### src/rtl/wrf_pkg.sv
// Shared types and constants for the working-register-file
// nibble write demultiplexer.
package wrf_pkg;

  typedef enum logic [1:0] {
    IDLE    = 2'b00,
    COLLECT = 2'b01,
    WRITE   = 2'b10
  } state_t;

  localparam int NIB_W_DEF   = 4;
  localparam int NIBBLES_DEF = 4;

  localparam logic BANK0 = 1'b0;
  localparam logic BANK1 = 1'b1;

  // Counter width; a floor of one bit keeps the
  // declaration legal for degenerate parameter values.
  function automatic int cnt_w(input int n);
    return (n < 2) ? 1 : $clog2(n);
  endfunction

endpackage

### src/rtl/wrf_nibble_demux_if.sv
// Nibble stream handshake into the write demultiplexer.
// The master offers nibbles; the slave accepts them.
interface wrf_nibble_demux_if
  import wrf_pkg::*;
#(
  parameter int NIB_W = NIB_W_DEF
);

  logic             in_valid;
  logic             in_ready;
  logic [NIB_W-1:0] in_nib;
  logic             in_sel;
  logic             abort;

  modport master (
    output in_valid,
    output in_nib,
    output in_sel,
    output abort,
    input  in_ready
  );

  modport slave (
    input  in_valid,
    input  in_nib,
    input  in_sel,
    input  abort,
    output in_ready
  );

endinterface

### src/rtl/wrf_nibble_assembler.sv
// Slot-addressed shift register and nibble counter.
// Fills a word LSB-first and flags the final slot.
module wrf_nibble_assembler
  import wrf_pkg::*;
#(
  parameter int NIB_W   = NIB_W_DEF,
  parameter int NIBBLES = NIBBLES_DEF,
  parameter int WORD_W  = NIB_W * NIBBLES
) (
  input  logic              clk,
  input  logic              rst,
  input  logic              load,
  input  logic              clear,
  input  logic [NIB_W-1:0]  nib,
  output logic [WORD_W-1:0] word_nxt,
  output logic              last
);

  localparam int CNT_W = cnt_w(NIBBLES);

  logic [CNT_W-1:0]  cnt_q;
  logic [CNT_W-1:0]  cnt_d;
  logic [WORD_W-1:0] word_q;
  logic [WORD_W-1:0] word_d;

  assign last = (cnt_q == CNT_W'(NIBBLES - 1));

  // Word as it will look once the offered nibble lands.
  always_comb begin
    word_nxt = word_q;
    word_nxt[int'(cnt_q)*NIB_W +: NIB_W] = nib;
  end

  always_comb begin
    word_d = word_q;
    cnt_d  = cnt_q;
    if (clear) begin
      cnt_d = '0;
    end else if (load) begin
      word_d = word_nxt;
      cnt_d  = last ? '0 : cnt_q + CNT_W'(1);
    end
  end

  always_ff @(posedge clk or posedge rst) begin
    if (rst) begin
      cnt_q  <= '0;
      word_q <= '0;
    end else begin
      cnt_q  <= cnt_d;
      word_q <= word_d;
    end
  end

endmodule

### src/rtl/wrf_nibble_demux.sv
// Assembles nibbles into words and writes them to one
// of two bank registers with a one-cycle write strobe.
module wrf_nibble_demux
  import wrf_pkg::*;
#(
  parameter  int NIB_W   = NIB_W_DEF,
  parameter  int NIBBLES = NIBBLES_DEF,
  localparam int WORD_W  = NIB_W * NIBBLES
) (
  input  logic              sysclk,
  input  logic              sys_rst,
  wrf_nibble_demux_if.slave in_if,
  output logic              wr_stb,
  output logic              wr_bank,
  output logic [WORD_W-1:0] wr_word,
  output logic [WORD_W-1:0] bank0_q,
  output logic [WORD_W-1:0] bank1_q,
  output logic              busy
);

  generate
    if (NIBBLES < 2) begin : g_bad_nibbles
      $error("wrf_nibble_demux: NIBBLES must be >= 2");
    end
  endgenerate

  state_t            state_q;
  state_t            state_d;
  logic              sel_q;
  logic              sel_d;
  logic [WORD_W-1:0] bank0_d;
  logic [WORD_W-1:0] bank1_d;
  logic [WORD_W-1:0] wr_word_q;
  logic [WORD_W-1:0] wr_word_d;
  logic [WORD_W-1:0] word_nxt;
  logic              last;
  logic              accept;
  logic              clear;

  // abort wins over a nibble offered in the same cycle.
  assign accept = in_if.in_valid & in_if.in_ready
                & ~in_if.abort;
  assign clear  = (state_q == COLLECT) & in_if.abort;

  wrf_nibble_assembler #(
    .NIB_W   (NIB_W),
    .NIBBLES (NIBBLES),
    .WORD_W  (WORD_W)
  ) u_asm (
    .clk      (sysclk),
    .rst      (sys_rst),
    .load     (accept),
    .clear    (clear),
    .nib      (in_if.in_nib),
    .word_nxt (word_nxt),
    .last     (last)
  );

  always_ff @(posedge sysclk or posedge sys_rst) begin
    if (sys_rst) begin
      state_q <= IDLE;
    end else begin
      state_q <= state_d;
    end
  end

  always_comb begin
    state_d = state_q;
    unique case (1'b1)
      (state_q == IDLE): begin
        if (accept) state_d = COLLECT;
      end
      (state_q == COLLECT): begin
        if (in_if.abort)       state_d = IDLE;
        else if (accept && last) state_d = WRITE;
      end
      (state_q == WRITE): begin
        state_d = IDLE;
      end
      default: state_d = IDLE;
    endcase
  end

  always_comb begin
    in_if.in_ready = (state_q != WRITE);
    busy           = (state_q != IDLE);
    wr_stb         = (state_q == WRITE);
  end

  // Banks load on the last accept so they are
  // already valid while wr_stb is high.
  always_comb begin
    sel_d     = sel_q;
    bank0_d   = bank0_q;
    bank1_d   = bank1_q;
    wr_word_d = wr_word_q;
    if (accept && state_q == IDLE) begin
      sel_d = in_if.in_sel;
    end
    if (accept && last) begin
      wr_word_d = word_nxt;
      if (sel_q == BANK1) bank1_d = word_nxt;
      else                bank0_d = word_nxt;
    end
  end

  always_ff @(posedge sysclk or posedge sys_rst) begin
    if (sys_rst) begin
      sel_q     <= BANK0;
      bank0_q   <= '0;
      bank1_q   <= '0;
      wr_word_q <= '0;
    end else begin
      sel_q     <= sel_d;
      bank0_q   <= bank0_d;
      bank1_q   <= bank1_d;
      wr_word_q <= wr_word_d;
    end
  end

  assign wr_bank = sel_q;
  assign wr_word = wr_word_q;

endmodule

### src/flat_wrapper.sv
// flat-port wrapper written by rule: the top's interface ports become plain ports
module wrf_nibble_demux_flat import wrf_pkg::*;
#(
  parameter  int NIB_W   = NIB_W_DEF,
  parameter  int NIBBLES = NIBBLES_DEF,
  localparam int WORD_W  = NIB_W * NIBBLES
)
  (sysclk, sys_rst, wr_stb, wr_bank, wr_word, bank0_q, bank1_q, busy, in_if_in_valid, in_if_in_nib, in_if_in_sel, in_if_abort, in_if_in_ready);
  wrf_nibble_demux_if #(.NIB_W(NIB_W)) in_if_i ();
  input  logic sysclk;
  input  logic sys_rst;
  output logic wr_stb;
  output logic wr_bank;
  output logic [WORD_W-1:0] wr_word;
  output logic [WORD_W-1:0] bank0_q;
  output logic [WORD_W-1:0] bank1_q;
  output logic busy;
  input wire logic [$bits(in_if_i.in_valid)-1:0] in_if_in_valid;
  input wire logic [$bits(in_if_i.in_nib)-1:0] in_if_in_nib;
  input wire logic [$bits(in_if_i.in_sel)-1:0] in_if_in_sel;
  input wire logic [$bits(in_if_i.abort)-1:0] in_if_abort;
  output wire logic [$bits(in_if_i.in_ready)-1:0] in_if_in_ready;
  assign in_if_i.in_valid = in_if_in_valid;
  assign in_if_i.in_nib = in_if_in_nib;
  assign in_if_i.in_sel = in_if_in_sel;
  assign in_if_i.abort = in_if_abort;
  assign in_if_in_ready = in_if_i.in_ready;
  wrf_nibble_demux #(.NIB_W(NIB_W), .NIBBLES(NIBBLES)) u_core (.sysclk(sysclk), .sys_rst(sys_rst), .in_if(in_if_i), .wr_stb(wr_stb), .wr_bank(wr_bank), .wr_word(wr_word), .bank0_q(bank0_q), .bank1_q(bank1_q), .busy(busy));
endmodule
### config.mk
export PLATFORM = ihp-sg13g2
export DESIGN_NAME = wrf_nibble_demux_flat
export DESIGN_NICKNAME = d
export VERILOG_FILES = /design/src/rtl/wrf_pkg.sv /design/src/rtl/wrf_nibble_demux_if.sv /design/src/rtl/wrf_nibble_assembler.sv /design/src/rtl/wrf_nibble_demux.sv /design/src/flat_wrapper.sv
export SDC_FILE = /design/constraint.sdc
export NUM_CORES = 1
export LEC_CHECK = 0
export CAP_MARGIN = 5
export CORE_ASPECT_RATIO = 0.75
export CORE_MARGIN = 35
export CORE_UTILIZATION = 30
export CTS_CLUSTER_SIZE = 8
export DETAILED_ROUTE_END_ITERATION = 16
export DONT_BUFFER_PORTS = 1
export MAX_ROUTING_LAYER = Metal4
export PLACE_DENSITY_LB_ADDON = 0.3
export SLEW_MARGIN = 20
export SYNTH_ARGS = -nofsm -noshare
export SYNTH_HDL_FRONTEND = slang
export SYNTH_SLANG_ARGS = --single-unit
### constraint.sdc
create_clock -name sysclk -period 2.15 [get_ports sysclk]
set_input_delay 0.1075 -clock sysclk [delete_from_list [all_inputs] [get_ports sysclk]]
set_output_delay 0.1075 -clock sysclk [all_outputs]
set_load 0.05 [all_outputs]
# [Yosys cells after proc, flatten, opt, wreduce, memory -nomap -nowiden]
# Cells that the tools add are included.
[totals] register_bits=69 in_bits=9 output_inout_bits=52 elab_cells=40
[op_classes] addsub=2 eq_ne=6 n_shift=2 mux=8 bitwise_logic=6 n_reduce_logical=9
[ops] op="4-bit negator with 33-bit output" n=1
[ops] op="4-bit by 33-bit variable shift with 16-bit output, first input constant" n=1
[ops] op="4-bit by 33-bit indexed part select with 16-bit output" n=1
[ops] op="16-bit bitwise mux" n=1
[ops] op="2-bit 2-to-1 mux" n=6
[ops] op="2-bit AND reduction" n=4
[ops] op="2-bit equality test, second input constant" n=2
[ops] op="2-bit case mux with 2 select lines" n=1
[ops] op="2-bit nonzero test" n=2
[ops] op="1-bit AND" n=3
[ops] op="3-bit inequality test, second input constant" n=1
[ops] op="1-bit inverter" n=3
[ops] op="2-bit by 1-bit adder with 2-bit output, second input constant" n=1
[ops] op="2-bit by 1-bit equality test with 1-bit output, second input constant" n=1
[ops] op="1-bit logical AND" n=2
[ops] op="2-bit logical NOT" n=1
[ops] op="2-bit by 1-bit inequality test with 1-bit output, second input constant" n=1
[ops] op="2-bit inequality test, second input constant" n=1

# [Logic depth before layout (Yosys ltp)]
[depth] word_depth=7 ltp_mapped=6

# [By module]
# A second synthesis with hierarchy kept.
[hier_totals] cells_unflattened=190 hier_area_um2=5363.4
[modules_own_cells] module="wrf_nibble_demux" instances=1 cells_per_inst=124 area_each_um2=3734.0 seq_area_each_um2=2498.4
[modules_own_cells] module="wrf_nibble_assembler" instances=1 cells_per_inst=66 area_each_um2=1629.3 seq_area_each_um2=881.8

# [Worst setup path before layout]
# Ideal clock, no wire load.
[synth_path] kind="flip-flop to flip-flop" start="reg u_core.state_q[0]" end="reg u_core.bank0_q[0]" setup_ns=0.123 t_arrival_ns=1.210 t_required_ns=2.027 path_slack_ns=0.817 path_stages_with_launch=6 synth_period_minus_slack_ns=1.333 cell_sequence="dfrbpq_1 nand2b_2 inv_4 nor4_2 buf_8 mux2_1"
[synth_between] elab_chain_len=5
[synth_lines] item="start: declaration" line_no="wrf_nibble_demux.sv:27" source="state_t state_q;"
[synth_lines] item="start signal: assignment" line_no="wrf_nibble_demux.sv:63" source="state_q <= state_d;"
[synth_lines] item="2-bit inequality test" line_no="wrf_nibble_demux.sv:85" source="in_if.in_ready = (state_q != WRITE);"
[synth_lines] item="named net in_if_in_ready" line_no="flat_wrapper.sv:22" source="output wire logic [$bits(in_if_i.in_ready)-1:0] in_if_in_ready;"
[synth_lines] item="1-bit AND" line_no="wrf_nibble_demux.sv:41" source="assign accept = in_if.in_valid & in_if.in_ready"
[synth_lines] item="1-bit AND" line_no="wrf_nibble_demux.sv:42" source="& ~in_if.abort;"
[synth_lines] item="1-bit logical AND" line_no="wrf_nibble_demux.sv:100" source="if (accept && last) begin"
[synth_lines] item="2-bit AND reduction (no source line)"
[synth_lines] item="end signal: assignment" line_no="wrf_nibble_demux.sv:115" source="bank0_q <= bank0_d;"
[synth_lines] item="end: declaration" line_no="wrf_nibble_demux.sv:16" source="output logic [WORD_W-1:0] bank0_q,"
# The timed path passes the listed nets, and every way through them passes these cells.
# A chain may end at the register's enable or synchronous reset.

# [Worst setup path in the final report]
[layout_path] start="reg u_core.state_q[0]" end="reg u_core.wr_word_q[7], in the netlist u_core.wr_word[7]"
[layout_between] elab_chain_len=4
[layout_lines] item="2-bit inequality test" line_no="wrf_nibble_demux.sv:85"
[layout_lines] item="named net in_if_in_ready" line_no="flat_wrapper.sv:22"
[layout_lines] item="1-bit AND" line_no="wrf_nibble_demux.sv:41"
[layout_lines] item="1-bit AND" line_no="wrf_nibble_demux.sv:42"
[layout_lines] item="1-bit logical AND" line_no="wrf_nibble_demux.sv:100"
[layout_lines] item="end signal: assignment" line_no="wrf_nibble_demux.sv:117" source="wr_word_q <= wr_word_d;"
[layout_lines] item="end: declaration" line_no="wrf_nibble_demux.sv:33" source="logic [WORD_W-1:0] wr_word_q;"
# The timed path passes the listed nets, and every way through them passes these cells.

==> flow_summary.yaml <==
timing:
  rsz0062_at_grt: "false"
  min_period_over_period: 0.7301
  fmax_mhz: 637.1
  clock_skew_ns: 0.005585
  drv_fanout: 1
  setup-violations-final: 0
  period_needed_ns: 1.570
  worst_slew_pin_slew_ns: 0.3804
  finalHoldViolations: 0
  drv_slew: 0
  finalSetupTns_ns: 0
  maxSlewHeadroom: 0.8483
floorplanning:
  io_pins: 61
  dieArea_mm2: 0.04126
  nWellTaps: 0
  die_h_um: 184.9
  chipWidth_um: 223.2
  initial_utilization: 0.3146
  rows: 29
  core_area_mm2: 0.01679
clock_network:
  cts_resized: 0
  clk_latency_ns: 0.29
  root_buffer: "buf_8"
  cts_buffer_depth: 2
  cts_setup_buffers: 0
  cts_inserted_buffers: 17
  hold_buffers: 8
  cts_sinks: 69
  clk_pin_slew_ns: 0.03
  cts_tree: "built"
  cts_max_level: 4
detailed_routing:
  vias_per_cell: 6.622
  drt_pre_antenna_iters: 4
  wl_per_cell_um: 45.11
  metal3_wirelength_um: 5444
  routedLengthmetal2_um: 5226
  vias: 1576
  wirelength_um: 10740
  wl_metal4_um: 66
  first_iter_violations: 76
  drc_errors: 0
  antenna_left: 0
synth:
  synth_ff_type: "dfrbpq_1"
  yosysWarnings: 1
  yosysUniqueCellTypes: 24
  synth_top_area_share: 0.6402
  ys_top_cells_by_area: "dfrbpq_1, mux2_1, mux2_2, buf_8, nor2_1"
  seq_area_frac_synth: 0.6402
  ys_ff_latch: 69
  yosysTopAreaCell: "dfrbpq_1"
  synthesis.area_mm2: 0.005280
  synth_cells: 191
  post_synth.cell_area_avg_um2: 27.64
  synth.net_count: 200
power_and_ir_drop:
  leakagePower_nw: 710.1
  power_mw: 5.622
  ir_worst_vdd_v: 0.004897
  powerDensity_mw_per_mm2: 897.4
setup_path:
  path_class: "reg -> reg"
  worstSetupEndpointType: "flop"
  required_ns: 2.33
  arrival_ns: 1.74
  critical_path.top_delay_family: "simple AND/OR/NAND/NOR gates"
  slowest_stage: "nor3_1"
  cpPeakStageDelay_ns: 0.35
  crit_fanout: 8
  cp_cell_sequence: "nand2b_2 -> inv_4 -> nor3_1 -> buf_1 -> mux2_1"
  cp-start-kind: "flop"
  critPathBufInv: 2
global_route:
  antenna_found_initial: 0
  grt_usage: 0.05039
  grt_pass1_vias: 1840
  grt_start_max_net_pins: 17
  overflow: 0
  grt_pass1_wl_um: 15450
place:
  io_buffers: 0
  place.gp.congestion: 0.6365
  hpwl_um: 8113
min_path:
  min_path_type: "in -> reg"
layout:
  area_growth_pct: 18.66
  drive_gt1_frac: 0.1261
  nNetsFinal: 238
  num-fill-cells: 996
  n_antenna_cell: 0
run_status:
  status: "finished with violations"
  violations: "fanout limit"
flow_run:
  cap_violations: 0
-- cells in the mapped netlist, types with 3 or more instances --
master and instances:
buf_1 3, dfrbpq_1 69, inv_1 4, mux2_1 75
mux2_2 6, nor2_1 5, nor2b_1 3, nor3_1 3
o21ai_1 3
-- flip-flops by register name, summed over array words and instances (netlist names) --
signal	cells
u_core.u_asm.word_q	16
u_core.bank0_q	16
u_core.wr_word	16
u_core.state_q	2
u_core.bank1_q	16
u_core.u_asm.cnt_q	2
u_core.wr_bank	1
-- metrics by stage --
stage | std cells | util | setup slack (ns) | instance area (µm²) | hold WS [ns]
CTS | 238 | 0.3733 | 0.5267 | 6265 | 0.01479
floorplan | 191 | - | 0.6303 | 5280 | 0.1656
finish | 238 | 0.3733 | 0.5803 | 6265 | 0.02675
detailed placement | 202 | 0.3173 | 0.5405 | 5325 | 0.1737
global route | 238 | 0.3733 | 0.4442 | 6265 | 0.03049
global placement | 202 | 0.3173 | 0.5876 | 5325 | 0.1768
-- cell families after synthesis --
group,share of synthesized area
buf+inv,0.02268
mux,0.2804
compound gates,0.01237
flops,0.6402
simple gates,0.04433
-- report_power, final --
group | switching (mW) | total, mW | internal [mW]
Sequential | 0.918 | 3.43 | 2.51
Combinational | 0.216 | 0.607 | 0.390
Clock | 0.459 | 1.59 | 1.13
-- path summary, 6_finish.rpt --
kind | startpoint | endpoint | slack [ns] | depth (start not counted)
max in group asynchronous | sys_rst | u_core.u_asm.cnt_q[0]$_DFFE_PP0P_ | 1.51 | 3
setup / recovery | u_core.state_q[0]$_DFFE_PP0P_ | u_core.wr_word[7]$_DFFE_PP0P_ | 0.58 | 5
hold reg to reg | u_core.u_asm.word_q[14]$_DFFE_PP0P_ | u_core.u_asm.word_q[14]$_DFFE_PP0P_ | 0.32 | 1
hold / removal | in_if_abort | u_core.u_asm.cnt_q[0]$_DFFE_PP0P_ | 0.03 | 3
min in group asynchronous | sys_rst | u_core.bank1_q[6]$_DFFE_PP0P_ | 0.11 | 1
setup reg to reg | u_core.state_q[0]$_DFFE_PP0P_ | u_core.wr_word[7]$_DFFE_PP0P_ | 0.58 | 5
-- worst min-delay path: stages --
cell	delay, ns
nand2_1	0.06
o21ai_1	0.05
a221oi_1	0.06
-- layer usage --
layer | up-vias | part of all wire | track usage
Metal1 | 823 | - | -
Metal2 | 736 | 0.49 | 0.08091
Metal3 | 17 | 0.51 | 0.06629
Metal4 | 0 | 0.0061 | 0
Metal5 | - | 0 | -
-- cell type report --
cell class | instances | area, µm² | area share
inverter | 5 | 32.66 | 0.005213
timing repair buffer | 26 | 263.1 | 0.04199
clock buffer | 17 | 749.3 | 0.1196
sequential | 69 | 3380 | 0.5395
multi-input combinational | 110 | 1780 | 0.2841
clock inverter | 11 | 59.88 | 0.009557
-- cell usage in the layout (no fill, tap or decap), types with 3 or more instances in the layout --
cell            n
buf_1          17
dlygate4sd3_1   8
mux2_1         75
dfrbpq_1       69
nor2b_1         3
inv_1          15
nor2_1          5
buf_16         16
mux2_2          6
nor3_1          3
o21ai_1         3
Power figures use the tool's default switching activity.
